$ cat config.mk
export PLATFORM = asap7
export DESIGN_NAME = branch_predict_unit
export DESIGN_NICKNAME = d
export VERILOG_FILES = /design/src/rtl/mips_pkg.sv /design/src/rtl/sat_counter2.sv /design/src/rtl/branch_predict_unit.sv
export SDC_FILE = /design/constraint.sdc
export NUM_CORES = 1
export LEC_CHECK = 0
export ABC_AREA = 0
export BUFFER_PORTS_ARGS = -buffer_cell BUFx4_ASAP7_75t_R
export CORE_MARGIN = 1
export CORE_UTILIZATION = 60
export CORNER = TC
export CTS_BUF_LIST = BUFx4_ASAP7_75t_R BUFx8_ASAP7_75t_R BUFx16f_ASAP7_75t_R
export DETAILED_ROUTE_END_ITERATION = 12
export MAX_ROUTING_LAYER = M5
export PLACE_DENSITY = 0.88
export SLEW_MARGIN = 30
export SYNTH_ARGS = -nofsm -noshare
export SYNTH_HDL_FRONTEND = slang
export SYNTH_SLANG_ARGS = --single-unit
export TNS_END_PERCENT = 50
$ cat constraint.sdc
# times in ps, capacitances in fF
create_clock -name Clk -period 780 [get_ports Clk]
set_clock_uncertainty 5 [all_clocks]
set_input_delay 117 -clock Clk [delete_from_list [all_inputs] [get_ports Clk]]
set_output_delay 117 -clock Clk [all_outputs]
set_load 3 [all_outputs]
$ cat src/rtl/mips_pkg.sv
// mips_pkg: shared opcodes and 2-bit branch predictor counter encodings.
package mips_pkg;
  localparam logic [5:0] OP_BEQ = 6'b000100;
  localparam logic [5:0] OP_BNE = 6'b000101;
  localparam logic [1:0] BP_SNT = 2'b00;
  localparam logic [1:0] BP_WNT = 2'b01;
  localparam logic [1:0] BP_WT  = 2'b10;
  localparam logic [1:0] BP_ST  = 2'b11;
  localparam logic [1:0] BP_RESET = BP_WNT;
endpackage

$ cat src/rtl/sat_counter2.sv
// sat_counter2: next state of a 2-bit saturating taken/not-taken counter.
module sat_counter2
  import mips_pkg::*;
(
  input  logic [1:0] cnt_i,
  input  logic       taken_i,
  output logic [1:0] cnt_o
);
  always_comb begin
    cnt_o = taken_i ? ((cnt_i == BP_ST)  ? BP_ST  : cnt_i + 2'd1)
                    : ((cnt_i == BP_SNT) ? BP_SNT : cnt_i - 2'd1);
  end
endmodule

$ cat src/rtl/branch_predict_unit.sv
// branch_predict_unit: bimodal fetch predictor with decode-stage resolve, redirect and stats.
module branch_predict_unit
  import mips_pkg::*;
#(
  parameter int INDEX_BITS = 6,
  parameter int STAT_BITS  = 32
) (
  input  logic                 Clk,
  input  logic                 Reset,
  input  logic [31:0]          PCF,
  input  logic [31:0]          PCPlus4F,
  input  logic [31:0]          InstructionF,
  output logic                 predictF,
  output logic [31:0]          PCPredF,
  input  logic                 Fetch_Enable,
  input  logic                 BranchD,
  input  logic                 TakenD,
  input  logic                 predictD,
  input  logic [31:0]          PCD,
  input  logic [31:0]          PCPlus4D,
  input  logic [31:0]          PCBranchD,
  output logic                 Flush,
  output logic                 RedirectValidD,
  output logic [31:0]          RedirectPCD,
  output logic [STAT_BITS-1:0] BranchCount,
  output logic [STAT_BITS-1:0] MispredictCount
);
  localparam int ENTRIES = 1 << INDEX_BITS;
  logic [1:0]            table_q [ENTRIES];
  logic [STAT_BITS-1:0]  branch_cnt_q, mispred_cnt_q;
  logic [INDEX_BITS-1:0] idx_f, idx_d;
  logic [1:0]            upd_cnt;
  logic [15:0]           imm;
  logic [31:0]           target_f;
  logic                  is_branch_f, resolve_d, mispred_d;
  logic                  unused_bits;
  assign idx_f = PCF[INDEX_BITS+1:2];
  assign idx_d = PCD[INDEX_BITS+1:2];
  assign imm   = InstructionF[15:0];
  assign unused_bits = ^{PCF[31:INDEX_BITS+2], PCF[1:0], PCD[31:INDEX_BITS+2], PCD[1:0],
                         InstructionF[25:16]};
  always_comb begin
    is_branch_f    = (InstructionF[31:26] == OP_BEQ) || (InstructionF[31:26] == OP_BNE);
    target_f       = PCPlus4F + {{14{imm[15]}}, imm, 2'b00};
    predictF       = is_branch_f & table_q[idx_f][1];
    PCPredF        = predictF ? target_f : PCPlus4F;
    resolve_d      = BranchD & Fetch_Enable & ~Reset;
    mispred_d      = resolve_d & (predictD != TakenD);
    Flush          = mispred_d;
    RedirectValidD = mispred_d;
    RedirectPCD    = TakenD ? PCBranchD : PCPlus4D;
  end
  sat_counter2 u_sat (
    .cnt_i   (table_q[idx_d]),
    .taken_i (TakenD),
    .cnt_o   (upd_cnt)
  );
  // fetch reads table_q directly, so a same-cycle update is only seen next cycle
  always_ff @(posedge Clk) begin
    if (Reset) begin
      for (int i = 0; i < ENTRIES; i++) table_q[i] <= BP_RESET;
      branch_cnt_q  <= '0;
      mispred_cnt_q <= '0;
    end else if (resolve_d) begin
      table_q[idx_d] <= upd_cnt;
      branch_cnt_q   <= branch_cnt_q + STAT_BITS'(~&branch_cnt_q);
      if (mispred_d) mispred_cnt_q <= mispred_cnt_q + STAT_BITS'(~&mispred_cnt_q);
    end
  end
  assign BranchCount     = branch_cnt_q;
  assign MispredictCount = mispred_cnt_q;
endmodule

==> flow_metrics.tcl, run 1 <==
set metrics [dict create \
    status "completed" \
    period_minus_slack_ps 699 \
    worstSetupStartpoint "PCF[2]" \
    die_w_um 19.9 \
    finalInstanceArea_um2 222 \
    clk_latency_ps 112 \
    timing.rr.start "table_q[2][1]" \
    synth_async_sr_flop_share_pct 0 \
    critPathRequiredTime_ps 658 \
    ctsHtreeMaxLevel 4 \
    cts_buffers 17 \
    num_vias 15200 \
    syn_nets 1791 \
    drt_wl_total_um 4640 \
    drc 0 \
    ys_ff_latch 192 \
    max_stage_delay_ps 65 \
    critPathBufInv 4 \
    grt_pass1_vias 14000 \
    start_util_pct 61.2 \
    multi_input_area_um2 118 \
    r2r-end "table_q[22][0]" \
    arrival_ps 577 \
    hold_viol 0 \
    maxCapViolations 0 \
    hp-class "in2reg" \
    irDropWorstVdd_mv 1.95 \
    clockBufferDepth 2 \
    cp_cell_sequence "BUFx4 -> INVx1 -> OA211x2 -> OR3x1 -> OA211x2 -> OR3x1 -> AND3x1 -> AO22x1 -> BUFx3 -> OA211x2 -> XOR2x2 -> BUFx4" \
    drv_slew 0 \
    routedWlPerCell_um 2.42 \
    fin_setup_tns_ps 0 \
    postCtsSetupBuffers 0 \
    grt_pass1_wl_um 7080 \
    ys.flop_type "DFFHQNx1" \
    worstSetupStartpointType "input port" \
    num_rows 65 \
    hpwl_um 3310 \
    worst_path_dominant_cell_family "compound AO/OA/AOI/OAI gates" \
    diodes 0 \
    cp_max_fo 33 \
    ant_nets 0 \
    rsz0062_at_grt "false" \
    crit_type "in2out" \
    critPathSlowestCell "OA211x2" \
    routed_via_density 7.92 \
    cp_common_cell "OA211x2" \
    nets 1975 \
    cts_hold_buffers 0 \
    ys_types 45 \
    gp_congestion 0.644 \
    fin_util_pct 70.9 \
    n_fill_cell 1481 \
    fmax_ghz 1.43 \
    synthCells 1592 \
    r2r_cells 9 \
    syn_avg_cell_area_um2 0.120 \
    cts_resized 0 \
    core_um2 313 \
    layout.cells.non_filler 1919 \
    drive_gt1_share_pct 41.1 \
    power_density_mw_per_mm2 3330 \
    dr.pass1.iters 4 \
    design.die.area_um2 394 \
    maxSlewHeadroom_pct 28.7 \
    cts_num_sinks 192 \
    cts_tree "built" \
    gr-total-overflow 0 \
    ys_seq_area_share_pct 29.2 \
    grt_usage_pct 18.2 \
    pin_count 329 \
    place_area_um2 214 \
    tightest_slew_ps 228 \
    synth_area_um2 191 \
    yosysWarnings 1 \
    seqCellArea_um2 56.0 \
    grt_max_degree 69 \
    setup_viol 0 \
    detail_route.iter0.violations 405 \
    syn2layout_area_growth_pct 15.9 \
    p_leak_nw 220 \
    period_share_pct 89.6 \
    cp.depth 12 \
    place_inst 1887 \
    clk_pin_slew_ps 17 \
    p_total_w 0.000739 \
    rrSetupSlack_ps 309 \
    root_buffer "BUFx4" \
    crit_path_end_kind "output pin" \
    crit_path_end "PCPredF[31]" \
    die_y_um 19.9 \
    numPortBuffers 261 \
]
[worst min-delay path by stage]
stage,from,endpoint,slack (ps),cells past startpoint
5_1_grt,Reset,MispredictCount[31],53,2
2_1_floorplan,MispredictCount[31],MispredictCount[31],49,1
6_report,Reset,MispredictCount[12],52,2
3_5_place_dp,MispredictCount[31],MispredictCount[31],51,1
3_3_place_gp,MispredictCount[31],MispredictCount[31],51,1
4_1_cts,MispredictCount[31],MispredictCount[31],53,1
[power by group]
part,total [W],switching [W],internal (W)
Clock,0.000302,0.000129,0.000173
Combinational,0.000143,0.0000748,0.0000682
Sequential,0.000294,0.000000818,0.000293
[sequential cells by signal (all words and copies together), names as in the netlist]
| name | flops |
|---|---|
| table_q | 128 |
| BranchCount | 32 |
| MispredictCount | 32 |
[layer usage]
layer  up-vias  routed length [um]  track usage (%)
M1        5781                   -                -
M2        7959                1560             31.3
M3        1221                2230             28.6
M4         241                 600             3.92
M5           0                 244             3.95
M6           0                   0                -
M7           -                   0                -
[layout make-up]
cell class / count / area share, %
clock buffers: 21 / 2.71
clock inverters: 11 / 1.04
inverters: 189 / 3.76
multi-input cells: 1109 / 53.2
flip-flops and latches: 192 / 25.2
well taps: 130 / 1.71
repair buffers: 267 / 12.3
[synth_stat cells, types with 3 or more instances]
| library cell | instances | area [um^2] |
|---|---|---|
| BUFx3 | 13 | 1.14 |
| AOI21x1 | 7 | 0.816 |
| OR3x1 | 107 | 9.36 |
| OR2x2 | 32 | 2.80 |
| NAND2x1 | 133 | 11.6 |
| BUFx2 | 67 | 4.88 |
| INVx1 | 188 | 8.22 |
| AOI211x1 | 3 | 0.525 |
| OR5x1 | 9 | 1.05 |
| OAI22x1 | 23 | 3.35 |
| BUFx6f | 17 | 2.48 |
| MAJx2 | 10 | 1.31 |
| AND3x1 | 97 | 8.49 |
| OAI21x1 | 62 | 7.23 |
| NOR2x1 | 36 | 3.15 |
| AO21x1 | 97 | 8.49 |
| AO22x1 | 4 | 0.525 |
| XNOR2x2 | 57 | 9.14 |
| NAND3x1 | 41 | 6.58 |
| XNOR2x1 | 3 | 0.525 |
| OR4x1 | 25 | 2.55 |
| AND2x2 | 92 | 8.05 |
| DFFHQNx1 | 192 | 56.0 |
| OA211x2 | 48 | 5.60 |
| AND4x1 | 9 | 0.919 |
| OA31x2 | 4 | 0.875 |
| AO32x1 | 6 | 0.700 |
| AOI22x1 | 3 | 0.437 |
| BUFx4f | 5 | 0.583 |
| OA21x2 | 139 | 14.2 |
| XOR2x2 | 21 | 3.37 |
| NOR3x1 | 3 | 0.481 |
| OA22x2 | 21 | 3.06 |
[cells in the final DEF (no fill, tap or decap), types with 4 or more instances in the layout]
master,count
BUFx4,263
DFFHQNx1,192
INVx1,187
OA21x2,139
NAND2x1,133
OR3x1,107
AND3x1,97
AO21x1,97
AND2x2,92
OAI21x1,62
XNOR2x2,57
OA211x2,48
NAND3x1,41
NOR2x1,36
OR2x2,32
OR4x1,25
OAI22x1,23
XOR2x2,21
OA22x2,21
BUFx16f,17
MAJx2,10
AND4x1,9
OR5x1,9
AOI21x1,7
AO32x1,6
CKINVDCx5p33,6
AO22x1,4
OA31x2,4
INVx3,4
[kinds of logic (layout without fill, tap and decap cells)]
kind of cell	Yosys count	in the layout	share of synthesized area (%)
AND/OR/NAND/NOR	588	588	29.0
buffers and inverters	291	488	9.08
flip-flops	192	192	29.2
adder cells (fa/ha/maj)	13	13	0.944
XOR/XNOR	82	82	6.90
AO/OA/AOI/OAI	426	426	24.8
[per-stage QoR]
stage	worst slack [ps]	hold WS [ps]
after detailed placement	82.7	51.4
after global placement	81.8	51.0
after global routing	65.4	53.0
final	81.3	52.0
after CTS	81.2	53.3
after floorplan	210	49.2
(Power assumes the default switching activity.)
==> run 2, diff against run 1 <==
--- a/config.mk
+++ b/config.mk
@@ -12,6 +12,7 @@
 export CORNER = TC
 export CTS_BUF_LIST = BUFx4_ASAP7_75t_R BUFx8_ASAP7_75t_R BUFx16f_ASAP7_75t_R
 export DETAILED_ROUTE_END_ITERATION = 12
+export GPL_TIMING_DRIVEN = 0
 export MAX_ROUTING_LAYER = M5
 export PLACE_DENSITY = 0.88
 export SLEW_MARGIN = 30
==> run 2 against run 1 <==
Net effect:
- core utilization grew 1.9 points
- sequential share of layout area fell by 0.64 points
- worst setup slack better by 56 ps
- die area unchanged
- sequential cell count did not move
- first-iteration DRC count fell by 12%
- worst hold slack better by 1.6 ps
- non-clock buffer count grew 80
- clock power decreased by 3%
- critical path type unchanged
- largest power group is now registers
==> flow_metrics.tcl, run 2 (same netlist as run 1, synthesis figures left out) <==
set metrics [dict create \
    grt_pass1_wl_um 7610 \
    worstSetupStartpoint "PCF[2]" \
    ant_nets 0 \
    cts_tree "built" \
    start_util_pct 61.2 \
    cts_resized 0 \
    worst_path_dominant_cell_family "buffers and inverters" \
    grt_pass1_vias 14500 \
    fmax_ghz 1.56 \
    cts_num_sinks 192 \
    syn2layout_area_growth_pct 18.9 \
    top_register "table_q" \
    combPwrFrac_pct 21.3 \
    timing.rr.start "BranchCount[11]" \
    hp-class "reg2reg" \
    clk_latency_ps 118 \
    hold_path_depth 1 \
    root_buffer "BUFx4" \
    pin_count 329 \
    cp_max_fo 10 \
    routedWlPerCell_um 2.54 \
    clockBufferDepth 2 \
    cp.depth 14 \
    layout_common_cells "BUFx4 (246), DFFHQNx1 (192), INVx1 (188), OA21x2 (139), NAND2x1 (133)" \
    maxSlewHeadroom_pct 62.7 \
    p_leak_nw 228 \
    rsz0062_at_grt "false" \
    numPortBuffers 245 \
    postCtsSetupBuffers 0 \
    setup_viol 0 \
    detail_route.iter0.violations 356 \
    critPathRequiredTime_ps 658 \
    maxCapViolations 0 \
    nets 2055 \
    place_inst 1967 \
    design.die.area_um2 394 \
    period_share_pct 82.4 \
    clkPwrFrac_pct 39.3 \
    grt_max_degree 19 \
    layout.cells.non_filler 1999 \
    n_fill_cell 1525 \
    drive_gt1_share_pct 43.6 \
    hold_start "MispredictCount[31]" \
    multi_input_area_um2 118 \
    cts_hold_buffers 0 \
    fin_util_pct 72.8 \
    crit_path_end_kind "output pin" \
    drt_wl_total_um 5070 \
    core_um2 313 \
    num_vias 16000 \
    hpwl_um 3810 \
    ctsHtreeMaxLevel 4 \
    intPower_w 0.000529 \
    finalInstanceArea_um2 228 \
    die_w_um 19.9 \
    tightest_slew_ps 119 \
    p_seq_share_pct 39.4 \
    r2r_cells 9 \
    switching_share_pct 28.9 \
    power_density_mw_per_mm2 3270 \
    fin_setup_tns_ps 0 \
    drv_slew 0 \
    grt_usage_pct 19.8 \
    rrSetupSlack_ps 352 \
    final_common_cell "BUFx4" \
    dr.pass1.iters 4 \
    max_stage_delay_ps 44 \
    die_y_um 19.9 \
    drc 0 \
    cp_common_cell "BUFx4" \
    seqCellArea_um2 56.0 \
    routed_via_density 8.02 \
    clk_pin_slew_ps 16 \
    pre_cts_ws_ps 148 \
    cp_cell_sequence "BUFx4 -> INVx1 -> BUFx2 -> OA211x2 -> OR3x1 -> AND3x1 -> AO21x1 -> OA21x2 -> AO22x1 -> BUFx3 -> BUFx4f -> NAND2x1 -> XNOR2x2 -> BUFx4" \
    period_minus_slack_ps 642 \
    crit_type "in2out" \
    gp_congestion 0.709 \
    worstSetupStartpointType "input port" \
    num_rows 65 \
    diodes 0 \
    gr-total-overflow 0 \
    setup_slack_ps 138 \
    irDropWorstVdd_mv 2.05 \
    hold_viol 0 \
    cts_buffers 17 \
    status "completed" \
    critPathSlowestCell "OA211x2" \
    place_area_um2 220 \
    arrival_ps 520 \
    critPathBufInv 6 \
    largest_reg_flops 128 \
    netSwitchingPower_w 0.000215 \
]
[run 2: changes by cell type in the layout (fill, tap and decap cells not counted), moves of 2 or more]
cell	before	now
INVx8	0	2
BUFx2	0	67
INVx6	1	3
BUFx6f	3	17
BUFx4f	0	5
BUFx8	2	0
BUFx4	263	246
CKINVDCx5p33	6	2
INVx5	0	2
BUFx3	3	13
[run 2: power by group through the flow]
| stage | sequential, W | clock, W | combinational (W) |
|---|---|---|---|
| finish | 0.000294 | 0.000292 | 0.000158 |
| global route | 0.000293 | 0.000300 | 0.000163 |
| CTS | 0.000294 | 0.000291 | 0.000157 |
| detailed placement | 0.000304 | 0 | 0.000156 |
| global placement | 0.000304 | 0 | 0.000155 |
| floorplan | 0.000304 | 0 | 0.000109 |
[run 2: routing by layer]
metal / routed length (um) / GRT usage [%] / share of wire, %
M2: 1720 / 34.5 / 34
M3: 2410 / 30.9 / 47
M4: 691 / 4.35 / 14
M5: 255 / 4.16 / 5.0
M6: 0 / - / 0
M7: 0 / - / 0
[run 2: per-stage QoR]
step           hold WS, ps  total power [W]
6_report              53.6         0.000744
3_5_place_dp          53.2         0.000460
5_1_grt               54.6         0.000756
2_1_floorplan         49.2         0.000413
3_3_place_gp          51.1         0.000459
4_1_cts               53.0         0.000742
[run 2: area by class of cell]
class,count,area share (%)
Multi-Input combinational cell,1109,51.9
Sequential cell,192,24.6
Timing Repair Buffer,245,11.0
Buffer,102,3.99
Inverter,189,3.64
Clock buffer,17,2.30
Tap cell,130,1.67
Clock inverter,15,0.954
[run 2: final timing paths]
kind | end
max | PCPredF[10]
max reg2reg | BranchCount[31]
min | MispredictCount[31]
min reg2reg | MispredictCount[31]
[run 2: worst register-to-register path, stage delays in order (launching register included)]
cell and delay, ps:
DFFHQNx1 72, OR4x1 34, OR4x1 30, NOR2x1 23
AO211x2 34, OR4x1 51, OR5x1 70, OR3x1 51
OA21x2 33, NOR2x1 10
